<file path="src/rtl/stream_mux_rr_pkg.sv">
// Shared types for the round-robin stream multiplexer.
// Latency: n/a (types only).
// Backpressure: n/a (types only).
package stream_mux_rr_pkg;

    // Arbitration FSM: IDLE picks a new grant each cycle, LOCKED holds it until last.
    typedef enum logic {
        ST_IDLE   = 1'b0,
        ST_LOCKED = 1'b1
    } state_e;

endpackage : stream_mux_rr_pkg

</file>
<file path="src/rtl/rr_pick.sv">
// Wrap-around priority scan: first requester at or after ptr, wrapping to 0.
// Latency: combinational.
// Backpressure: none; the caller qualifies the grant with its own load condition.
module rr_pick #(
    parameter int CHANNELS = 4,
    parameter int SEL_W    = $clog2(CHANNELS)
) (
    input  logic [CHANNELS-1:0] req,
    input  logic [SEL_W-1:0]    ptr,
    output logic [SEL_W-1:0]    gnt_idx,
    output logic                gnt_any
);

    // Scan CHANNELS slots starting at ptr; modulo done by a single subtract
    // since ptr is always below CHANNELS.
    always_comb begin
        int         idx;
        logic [SEL_W-1:0] lidx;
        gnt_idx = '0;
        gnt_any = 1'b0;
        idx     = 0;
        lidx    = '0;
        for (int i = 0; i < CHANNELS; i++) begin
            idx = int'(ptr) + i;
            if (idx >= CHANNELS) begin
                idx = idx - CHANNELS;
            end
            lidx = SEL_W'(idx);
            if (!gnt_any && req[lidx]) begin
                gnt_any = 1'b1;
                gnt_idx = lidx;
            end
        end
    end

endmodule : rr_pick

</file>
<file path="src/rtl/stream_mux_rr.sv">
// N:1 registered stream mux with round-robin arbitration, packet lock and forced select.
// Latency: 1 cycle from input accept to out_valid.
// Backpressure: output register loads when empty or drained; otherwise every in_ready is 0.
module stream_mux_rr
    import stream_mux_rr_pkg::*;
#(
    parameter int WIDTH    = 8,
    parameter int CHANNELS = 4,
    parameter int SEL_W    = $clog2(CHANNELS)
) (
    input  logic                      clk,
    input  logic                      reset_n,
    input  logic [CHANNELS*WIDTH-1:0] in_data,
    input  logic [CHANNELS-1:0]       in_valid,
    input  logic [CHANNELS-1:0]       in_last,
    output logic [CHANNELS-1:0]       in_ready,
    input  logic                      force_en,
    input  logic [SEL_W-1:0]          force_sel,
    output logic [WIDTH-1:0]          out_data,
    output logic                      out_last,
    output logic [SEL_W-1:0]          out_sel,
    output logic                      out_valid,
    input  logic                      out_ready
);

    localparam logic [SEL_W:0]   NUM_CH = (SEL_W + 1)'(CHANNELS);
    localparam logic [SEL_W-1:0] LAST_CH = SEL_W'(CHANNELS - 1);

    state_e           state_q, state_d;
    logic [SEL_W-1:0] ptr_q, ptr_d;
    logic [SEL_W-1:0] lock_ch_q, lock_ch_d;
    logic             lock_forced_q, lock_forced_d;
    logic [WIDTH-1:0] out_data_q, out_data_d;
    logic             out_last_q, out_last_d;
    logic [SEL_W-1:0] out_sel_q, out_sel_d;
    logic             out_valid_q, out_valid_d;

    logic [SEL_W-1:0] pick_idx;
    logic             pick_any;
    logic [SEL_W-1:0] grant;
    logic             grant_ok;
    logic             pkt_forced;
    logic             load;
    logic             accept;
    logic [WIDTH-1:0] sel_data;
    logic             sel_last;
    logic             sel_valid;

    rr_pick #(
        .CHANNELS (CHANNELS),
        .SEL_W    (SEL_W)
    ) u_rr_pick (
        .req     (in_valid),
        .ptr     (ptr_q),
        .gnt_idx (pick_idx),
        .gnt_any (pick_any)
    );

    assign load = !out_valid_q || out_ready;

    // Grant source: held lock, forced channel (range-checked), or round-robin scan.
    always_comb begin
        grant      = '0;
        grant_ok   = 1'b0;
        pkt_forced = 1'b0;
        if (state_q == ST_LOCKED) begin
            grant      = lock_ch_q;
            grant_ok   = 1'b1;
            pkt_forced = lock_forced_q;
        end else if (force_en) begin
            grant      = force_sel;
            grant_ok   = ({1'b0, force_sel} < NUM_CH);
            pkt_forced = 1'b1;
        end else begin
            grant      = pick_idx;
            grant_ok   = pick_any;
        end
    end

    // Select the granted channel's beat; only in-range indices can match.
    always_comb begin
        sel_data  = '0;
        sel_last  = 1'b0;
        sel_valid = 1'b0;
        for (int c = 0; c < CHANNELS; c++) begin
            if (grant == SEL_W'(c)) begin
                sel_data  = in_data[c*WIDTH +: WIDTH];
                sel_last  = in_last[c];
                sel_valid = in_valid[c];
            end
        end
    end

    assign accept = load && grant_ok && sel_valid;

    // One-hot ready toward the granted channel; forced low while in reset.
    always_comb begin
        in_ready = '0;
        for (int c = 0; c < CHANNELS; c++) begin
            in_ready[c] = reset_n && accept && (grant == SEL_W'(c));
        end
    end

    // Packet FSM, rr pointer and lock bookkeeping; forced packets leave ptr alone.
    always_comb begin
        state_d       = state_q;
        ptr_d         = ptr_q;
        lock_ch_d     = lock_ch_q;
        lock_forced_d = lock_forced_q;
        if (accept) begin
            if (sel_last) begin
                state_d = ST_IDLE;
                if (!pkt_forced) begin
                    ptr_d = (grant == LAST_CH) ? '0 : grant + 1'b1;
                end
            end else if (state_q == ST_IDLE) begin
                state_d       = ST_LOCKED;
                lock_ch_d     = grant;
                lock_forced_d = pkt_forced;
            end
        end
    end

    // Output register: capture on accept, drop valid on an empty load, else hold.
    always_comb begin
        out_data_d  = out_data_q;
        out_last_d  = out_last_q;
        out_sel_d   = out_sel_q;
        out_valid_d = out_valid_q;
        if (load) begin
            out_valid_d = accept;
            if (accept) begin
                out_data_d = sel_data;
                out_last_d = sel_last;
                out_sel_d  = grant;
            end
        end
    end

    // State and output flops; reset aborts any partial packet.
    always_ff @(posedge clk or negedge reset_n) begin
        if (!reset_n) begin
            state_q       <= ST_IDLE;
            ptr_q         <= '0;
            lock_ch_q     <= '0;
            lock_forced_q <= 1'b0;
            out_data_q    <= '0;
            out_last_q    <= 1'b0;
            out_sel_q     <= '0;
            out_valid_q   <= 1'b0;
        end else begin
            state_q       <= state_d;
            ptr_q         <= ptr_d;
            lock_ch_q     <= lock_ch_d;
            lock_forced_q <= lock_forced_d;
            out_data_q    <= out_data_d;
            out_last_q    <= out_last_d;
            out_sel_q     <= out_sel_d;
            out_valid_q   <= out_valid_d;
        end
    end

    assign out_data  = out_data_q;
    assign out_last  = out_last_q;
    assign out_sel   = out_sel_q;
    assign out_valid = out_valid_q;

endmodule : stream_mux_rr

</file>
<file path="config.mk">
export PLATFORM = ihp-sg13g2
export DESIGN_NAME = stream_mux_rr
export DESIGN_NICKNAME = d
export VERILOG_FILES = /design/src/rtl/stream_mux_rr_pkg.sv /design/src/rtl/rr_pick.sv /design/src/rtl/stream_mux_rr.sv
export SDC_FILE = /design/constraint.sdc
export NUM_CORES = 1
export LEC_CHECK = 0
export BUFFER_PORTS_ARGS = -buffer_cell sg13g2_buf_2
export CAP_MARGIN = 20
export CORE_MARGIN = 20
export CORE_UTILIZATION = 53
export DETAILED_ROUTE_END_ITERATION = 6
export PLACE_DENSITY = 0.87
export SLEW_MARGIN = 25
export SYNTH_ARGS = -nofsm -noshare
export SYNTH_HDL_FRONTEND = slang
export SYNTH_HIERARCHICAL = 1
export SYNTH_SLANG_ARGS = --single-unit
</file>
<file path="constraint.sdc">
create_clock -name clk -period 2.83 [get_ports clk]
set_input_delay 0.1415 -clock clk [delete_from_list [all_inputs] [get_ports clk]]
set_output_delay 0.1415 -clock clk [all_outputs]
set_load 0.03 [all_outputs]
</file>
==> impl_metrics.yaml, run 1 <==
setup_path:
  cp-start-kind: "flop"
  cp.arrival_ps: 1950
  r2r_end: "out_data[4]"
  worstPathRequired_ps: 2690
  r2r_start: "ptr_q[1]"
  rr_worst_depth: 9
  endpoint_kind: "output port"
  crit_type: "flop to output port"
  rrSetupSlack_ps: 820
  crit_fanout: 8
placement:
  post-dp-hpwl_mm: 4.96
  post-place-ws_ps: 852
  numPortBuffers: 61
  gp_congestion: 0.605
  dpl.cell_count: 166
yosys:
  ys_ff_latch: 18
  syn_inst: 103
  syn_area_per_cell_sq_um: 21.6
  synth_xor_area_share_pct: 0.651
  yosysSeqAreaShare_pct: 39.6
  synth_cell_types: 24
  synth_mux_area_share_pct: 38.2
  synth_compound_area_share_pct: 6.84
  yosys_warnings: 4
  synth_comb_area_leader: "multiplexers"
  synth_nets: 149
  synth-simple-area-share_pct: 9.37
  synth_area_sq_um: 2230
sta:
  setup_viol: 0
  fin_tns_setup_ps: 0
  hold_viol: 0
  finalClockSkew_ps: 11.3
  min_period_ps: 2090
  slew_headroom_pct: 88.2
  fin_ws_ps: 740
  worst_pin_slew_ps: 297
  drv_slew: 0
  rsz0062_at_grt: "false"
  fmax_mhz: 478
  drv_fanout: 0
  post-route-period-util_pct: 73.9
power_and_ir_drop:
  powerDensity_nw_per_um2: 520
  total_power_mw: 1.46
  irDropWorstVdd_v: 0.00434
  cellLeakagePower_nw: 89.6
final_layout:
  num_antenna_cells: 0
  syn_to_final_growth_pct: 26.4
  final_cells: 173
  final_nets: 219
  drive_above_1_share_pct: 42.8
  nFillCells: 169
global_routing:
  gr-total-overflow: 0
  grt_pass1_wl_mm: 8.40
  antenna_found_initial: 0
  gr-usage-all-layers_pct: 7.34
  grt_max_degree: 9
  grt_pass1_vias: 1113
drt:
  first_pass_iters: 4
  vias: 1105
  ant_nets: 0
  routedWlPerCell_microns: 32.9
  routed_wl_mm: 5.69
  drc: 0
  via_per_inst: 6.39
  drtIter0Drc: 118
clock_tree:
  cts_repair_resize_count: 0
  clockBufferDepth: 2
  cts_sinks: 18
  root_buffer: "buf_2"
  cts_tree: "built"
  path_clk_slew_ps: 60
  cts_post_setup_buffers_inserted: 0
  hold_buffers: 0
  ctsHtreeMaxLevel: 2
  clock_latency_ps: 190
  cts_made_buffers: 5
die:
  dieArea_sq_um: 11000
  core_area_sq_um: 3890
  rows: 16
  fp.dieW_microns: 105
  pin_count: 62
  tap_cells: 0
  start_util_pct: 57.3
  die_h_microns: 105
hold_path:
  min_path_type: "input port to flop"
  holdPathEnd: "out_valid"
  worstHoldStart: "out_ready"
  hold_path_depth: 3
run:
  maxCapViolCount: 0
status:
  outcome: "finished clean"
-- routing by layer --
metal / vias to the layer above / GRT usage [%] / routed length [microns]
Metal3: 47 / 10.3 / 2260
Metal2: 507 / 20.1 / 3050
Metal5: - / 0 / 0
Metal1: 551 / - / -
Metal4: 0 / 0.362 / 375
-- area by class of cell --
cell class	instances	area, sq um	share of cell area (%)
clock buffers	5	45.4	1.61
clock inverters	2	10.9	0.387
inverters	6	32.7	1.16
multi-input cells	72	1230	43.6
flip-flops and latches	18	882	31.3
repair buffers	70	619	22.0
-- through the flow --
step / area, sq um / hold slack (ps) / util, %
CTS: 2820 / 169 / 72.4
detailed placement: 2760 / 273 / 70.9
global placement: 2760 / 283 / 70.9
floorplan: 2230 / 239 / -
global route: 2820 / 158 / 72.4
finish: 2820 / 176 / 72.4
-- placed cells by master, fill, tap and decap left out, types with 2 or more instances in the layout --
cell / Yosys / layout
a21o_1: 2 / 2
a21oi_1: 6 / 6
a22oi_1: 2 / 2
buf_1: 3 / 9
buf_2: 2 / 66
dfrbpq_1: 18 / 18
inv_1: 6 / 8
mux2_1: 14 / 14
mux2_2: 7 / 7
mux4_1: 12 / 12
nand2_1: 2 / 2
nand2b_1: 5 / 5
nand3_1: 4 / 4
nor2_1: 6 / 6
o21ai_1: 4 / 4
-- cell usage after synthesis --
cell | count | share of area, %
buf_2 | 2 | 0.81
or4_1 | 1 | 0.65
nand3b_1 | 1 | 0.57
nand2_1 | 2 | 0.65
and3_1 | 1 | 0.57
and2_2 | 1 | 0.49
mux2_1 | 14 | 11
o21ai_1 | 4 | 1.6
a21oi_1 | 6 | 2.4
xnor2_1 | 1 | 0.65
a22oi_1 | 2 | 0.97
nor2_1 | 6 | 2.0
and2_1 | 1 | 0.41
a21o_1 | 2 | 1.1
nand3_1 | 4 | 1.6
nand2b_1 | 5 | 2.0
buf_1 | 3 | 0.98
mux4_1 | 12 | 21
dfrbpq_1 | 18 | 40
nor2b_1 | 1 | 0.41
buf_8 | 2 | 2.1
mux2_2 | 7 | 6.3
a221oi_1 | 1 | 0.65
inv_1 | 6 | 1.5
-- cells by family (layout without fill, tap and decap cells) --
family	after synthesis	count (layout)
muxes	33	33
and+or+nand+nor	23	23
DFF	18	18
AOI/OAI and AO/OA	15	15
buffers and inverters	13	83
xor gates and xnor gates	1	1
-- worst max-delay path by stage --
stage          depth (start not counted)  slack [ps]          end     start
5_1_grt                               10         590  in_ready[1]  ptr_q[1]
3_3_place_gp                           9         960  out_data[3]  ptr_q[1]
6_report                              10         740  in_ready[1]  ptr_q[1]
2_1_floorplan                          9        1230  in_ready[3]  ptr_q[1]
3_5_place_dp                           9         850  out_data[4]  ptr_q[1]
4_1_cts                               10         750  in_ready[1]  ptr_q[1]
-- where the power goes --
group	switching (mW)	internal (mW)
Clock	0.0538	0.0372
Sequential	0.0549	0.528
Combinational	0.347	0.443
-- flip-flops by register name (all words and copies together) (netlist names) --
name / count
out_data: 8
lock_ch_q: 2
out_sel: 2
ptr_q: 2
lock_forced_q: 1
out_last: 1
out_valid: 1
state_q: 1
-- critical path, cell delays in order (launching register included) --
cell	delay (ps)
dfrbpq_1	250
mux2_1	180
a221oi_1	230
mux2_2	190
o21ai_1	60
buf_1	170
buf_1	220
inv_1	110
nand2_1	100
nor2_1	100
buf_2	140
Power figures use the tool's default switching activity.
==> run 2, diff against run 1 <==
--- a/config.mk
+++ b/config.mk
@@ -8,9 +8,9 @@
 export BUFFER_PORTS_ARGS = -buffer_cell sg13g2_buf_2
 export CAP_MARGIN = 20
 export CORE_MARGIN = 20
-export CORE_UTILIZATION = 53
+export CORE_UTILIZATION = 49
 export DETAILED_ROUTE_END_ITERATION = 6
-export PLACE_DENSITY = 0.87
+export PLACE_DENSITY = 0.82
 export SLEW_MARGIN = 25
 export SYNTH_ARGS = -nofsm -noshare
 export SYNTH_HDL_FRONTEND = slang
==> constraint.sdc (replaced) <==
create_clock -name clk -period 2.1 [get_ports clk]
set_input_delay 0.105 -clock clk [delete_from_list [all_inputs] [get_ports clk]]
set_output_delay 0.105 -clock clk [all_outputs]
set_load 0.03 [all_outputs]
==> run 2 against run 1 <==
Die area grew 5.0%. Clock skew shrank 7.9 ps. Cell count shrank 0.58%. Critical path depth is the same. Sequential power grew 35%. Worst hold slack lost 28 ps. Count of clock-buffer cells in the layout is the same. First-iteration DRC count shrank 38%. Wire length shrank 3.0%. Global-route usage shrank 0.74 points. Highest routed layer unchanged.
==> impl_metrics.yaml, run 2 (same netlist as run 1, synthesis figures left out) <==
power_and_ir_drop:
  powerDensity_nw_per_um2: 704
  total_power_mw: 1.98
  internal_power_mw: 1.36
  clock_power_share_pct: 6.5
  swShare_pct: 31.3
  combPwrFrac_pct: 53.7
  seqPwrFrac_pct: 39.8
  p_sw_uw: 618
  irDropWorstVdd_v: 0.00410
  cellLeakagePower_nw: 113
placement:
  numPortBuffers: 61
  gp_congestion: 0.542
  post-place-ws_ps: 316
  dpl_cell_area_sq_um: 2750
  dpl.cell_count: 165
  post-dp-hpwl_mm: 4.65
drt:
  ant_nets: 0
  routedWlPerCell_microns: 32.1
  drc: 0
  routed_wl_mm: 5.52
  drtIter0Drc: 73
  vias: 1086
  via_per_inst: 6.31
  first_pass_iters: 4
clock_tree:
  clock_latency_ps: 190
  clockBufferDepth: 2
  cts_sinks: 18
  hold_buffers: 0
  cts_made_buffers: 5
  root_buffer: "buf_2"
  path_clk_slew_ps: 60
  cts_tree: "built"
  cts_post_setup_buffers_inserted: 0
  cts_repair_resize_count: 0
  ctsHtreeMaxLevel: 2
setup_path:
  rr_worst_depth: 8
  worstPathRequired_ps: 2000
  crit_fanout: 7
  cpMaxStageDelayCell: "buf_1"
  crit_family: "buffers and inverters"
  path_buf_inv: 2
  critPathLaunch: "ptr_q[1]"
  r2r_start: "ptr_q[1]"
  path_cells: "a21oi_1 > o21ai_1 > a21oi_1 > mux2_2 > o21ai_1 > buf_1 > mux2_1 > nand2_1 > nor2_1 > buf_2"
  r2r_end: "out_data[1]"
  cp-start-kind: "flop"
  endpoint_kind: "output port"
  cp.arrival_ps: 1730
  rrSetupSlack_ps: 310
  critical_path.max_stage_delay_ps: 270
  crit_type: "flop to output port"
die:
  rows: 17
  fp.dieW_microns: 107
  dieArea_sq_um: 11500
  pin_count: 62
  start_util_pct: 51.6
  tap_cells: 0
  die_h_microns: 107
  core_area_sq_um: 4320
global_routing:
  gr-usage-all-layers_pct: 6.60
  grt_pass1_wl_mm: 7.78
  grt_pass1_vias: 1116
  grt_max_degree: 9
  gr-total-overflow: 0
  antenna_found_initial: 0
final_layout:
  final_common_cell: "buf_2"
  final_cell_mix: "67 x buf_2, 18 x dfrbpq_1, 14 x mux2_1"
  final_cells: 172
  largest_reg_flops: 8
  drive_above_1_share_pct: 43.6
  syn_to_final_growth_pct: 26.1
  num_antenna_cells: 0
  fin_util_pct: 65.1
  stdcell_area_sq_um: 2810
  final_nets: 218
sta:
  fin_ws_ps: 266
  fmax_mhz: 545
  setup_viol: 0
  drv_slew: 0
  rsz0062_at_grt: "false"
  hold_viol: 0
  slew_headroom_pct: 87.9
  finalClockSkew_ps: 3.37
  min_period_ps: 1830
  fin_tns_setup_ps: 0
  post-route-period-util_pct: 87.3
  drv_fanout: 0
  hold_ws_ps: 149
  worst_pin_slew_ps: 303
status:
  outcome: "finished clean"
hold_path:
  min_path_type: "input port to asynchronous set/reset pin"
run:
  maxCapViolCount: 0
==> run 2: cell types whose count changed in the layout (fill, tap and decap cells not counted), sizes merged <==
cell / delta
buf: -1
==> run 2: metal layers <==
| layer | GRT usage [%] | wire length, microns | up-vias |
|---|---|---|---|
| Metal4 | 0.173 | 135 | 0 |
| Metal5 | 0 | 0 | - |
| Metal3 | 10.7 | 2620 | 26 |
| Metal2 | 16.3 | 2760 | 511 |
| Metal1 | - | - | 549 |
==> run 2: final cells by class <==
cell class | count | area [sq um]
Fill cell | 215 | 1510
Clock buffer | 5 | 45.4
Clock inverter | 2 | 10.9
Inverter | 6 | 32.7
Timing Repair Buffer | 69 | 613
Multi-Input combinational cell | 72 | 1230
Sequential cell | 18 | 882
==> run 2: how the worst max path moves through the flow <==
stage             endpoint  depth (start not counted)
4_1_cts        in_ready[0]                         10
6_report       in_ready[0]                         10
2_1_floorplan  out_data[0]                          9
5_1_grt        in_ready[0]                         10
3_5_place_dp   out_data[1]                          8
3_3_place_gp   out_data[1]                          8
==> run 2: power groups by stage <==
stage	logic [mW]	clock network [mW]	registers, mW
finish	1.06	0.128	0.787
global route	1.12	0.148	0.800
CTS	1.07	0.134	0.788
detailed placement	1.06	0	0.795
global placement	1.04	0	0.788
floorplan	0.767	0	0.877
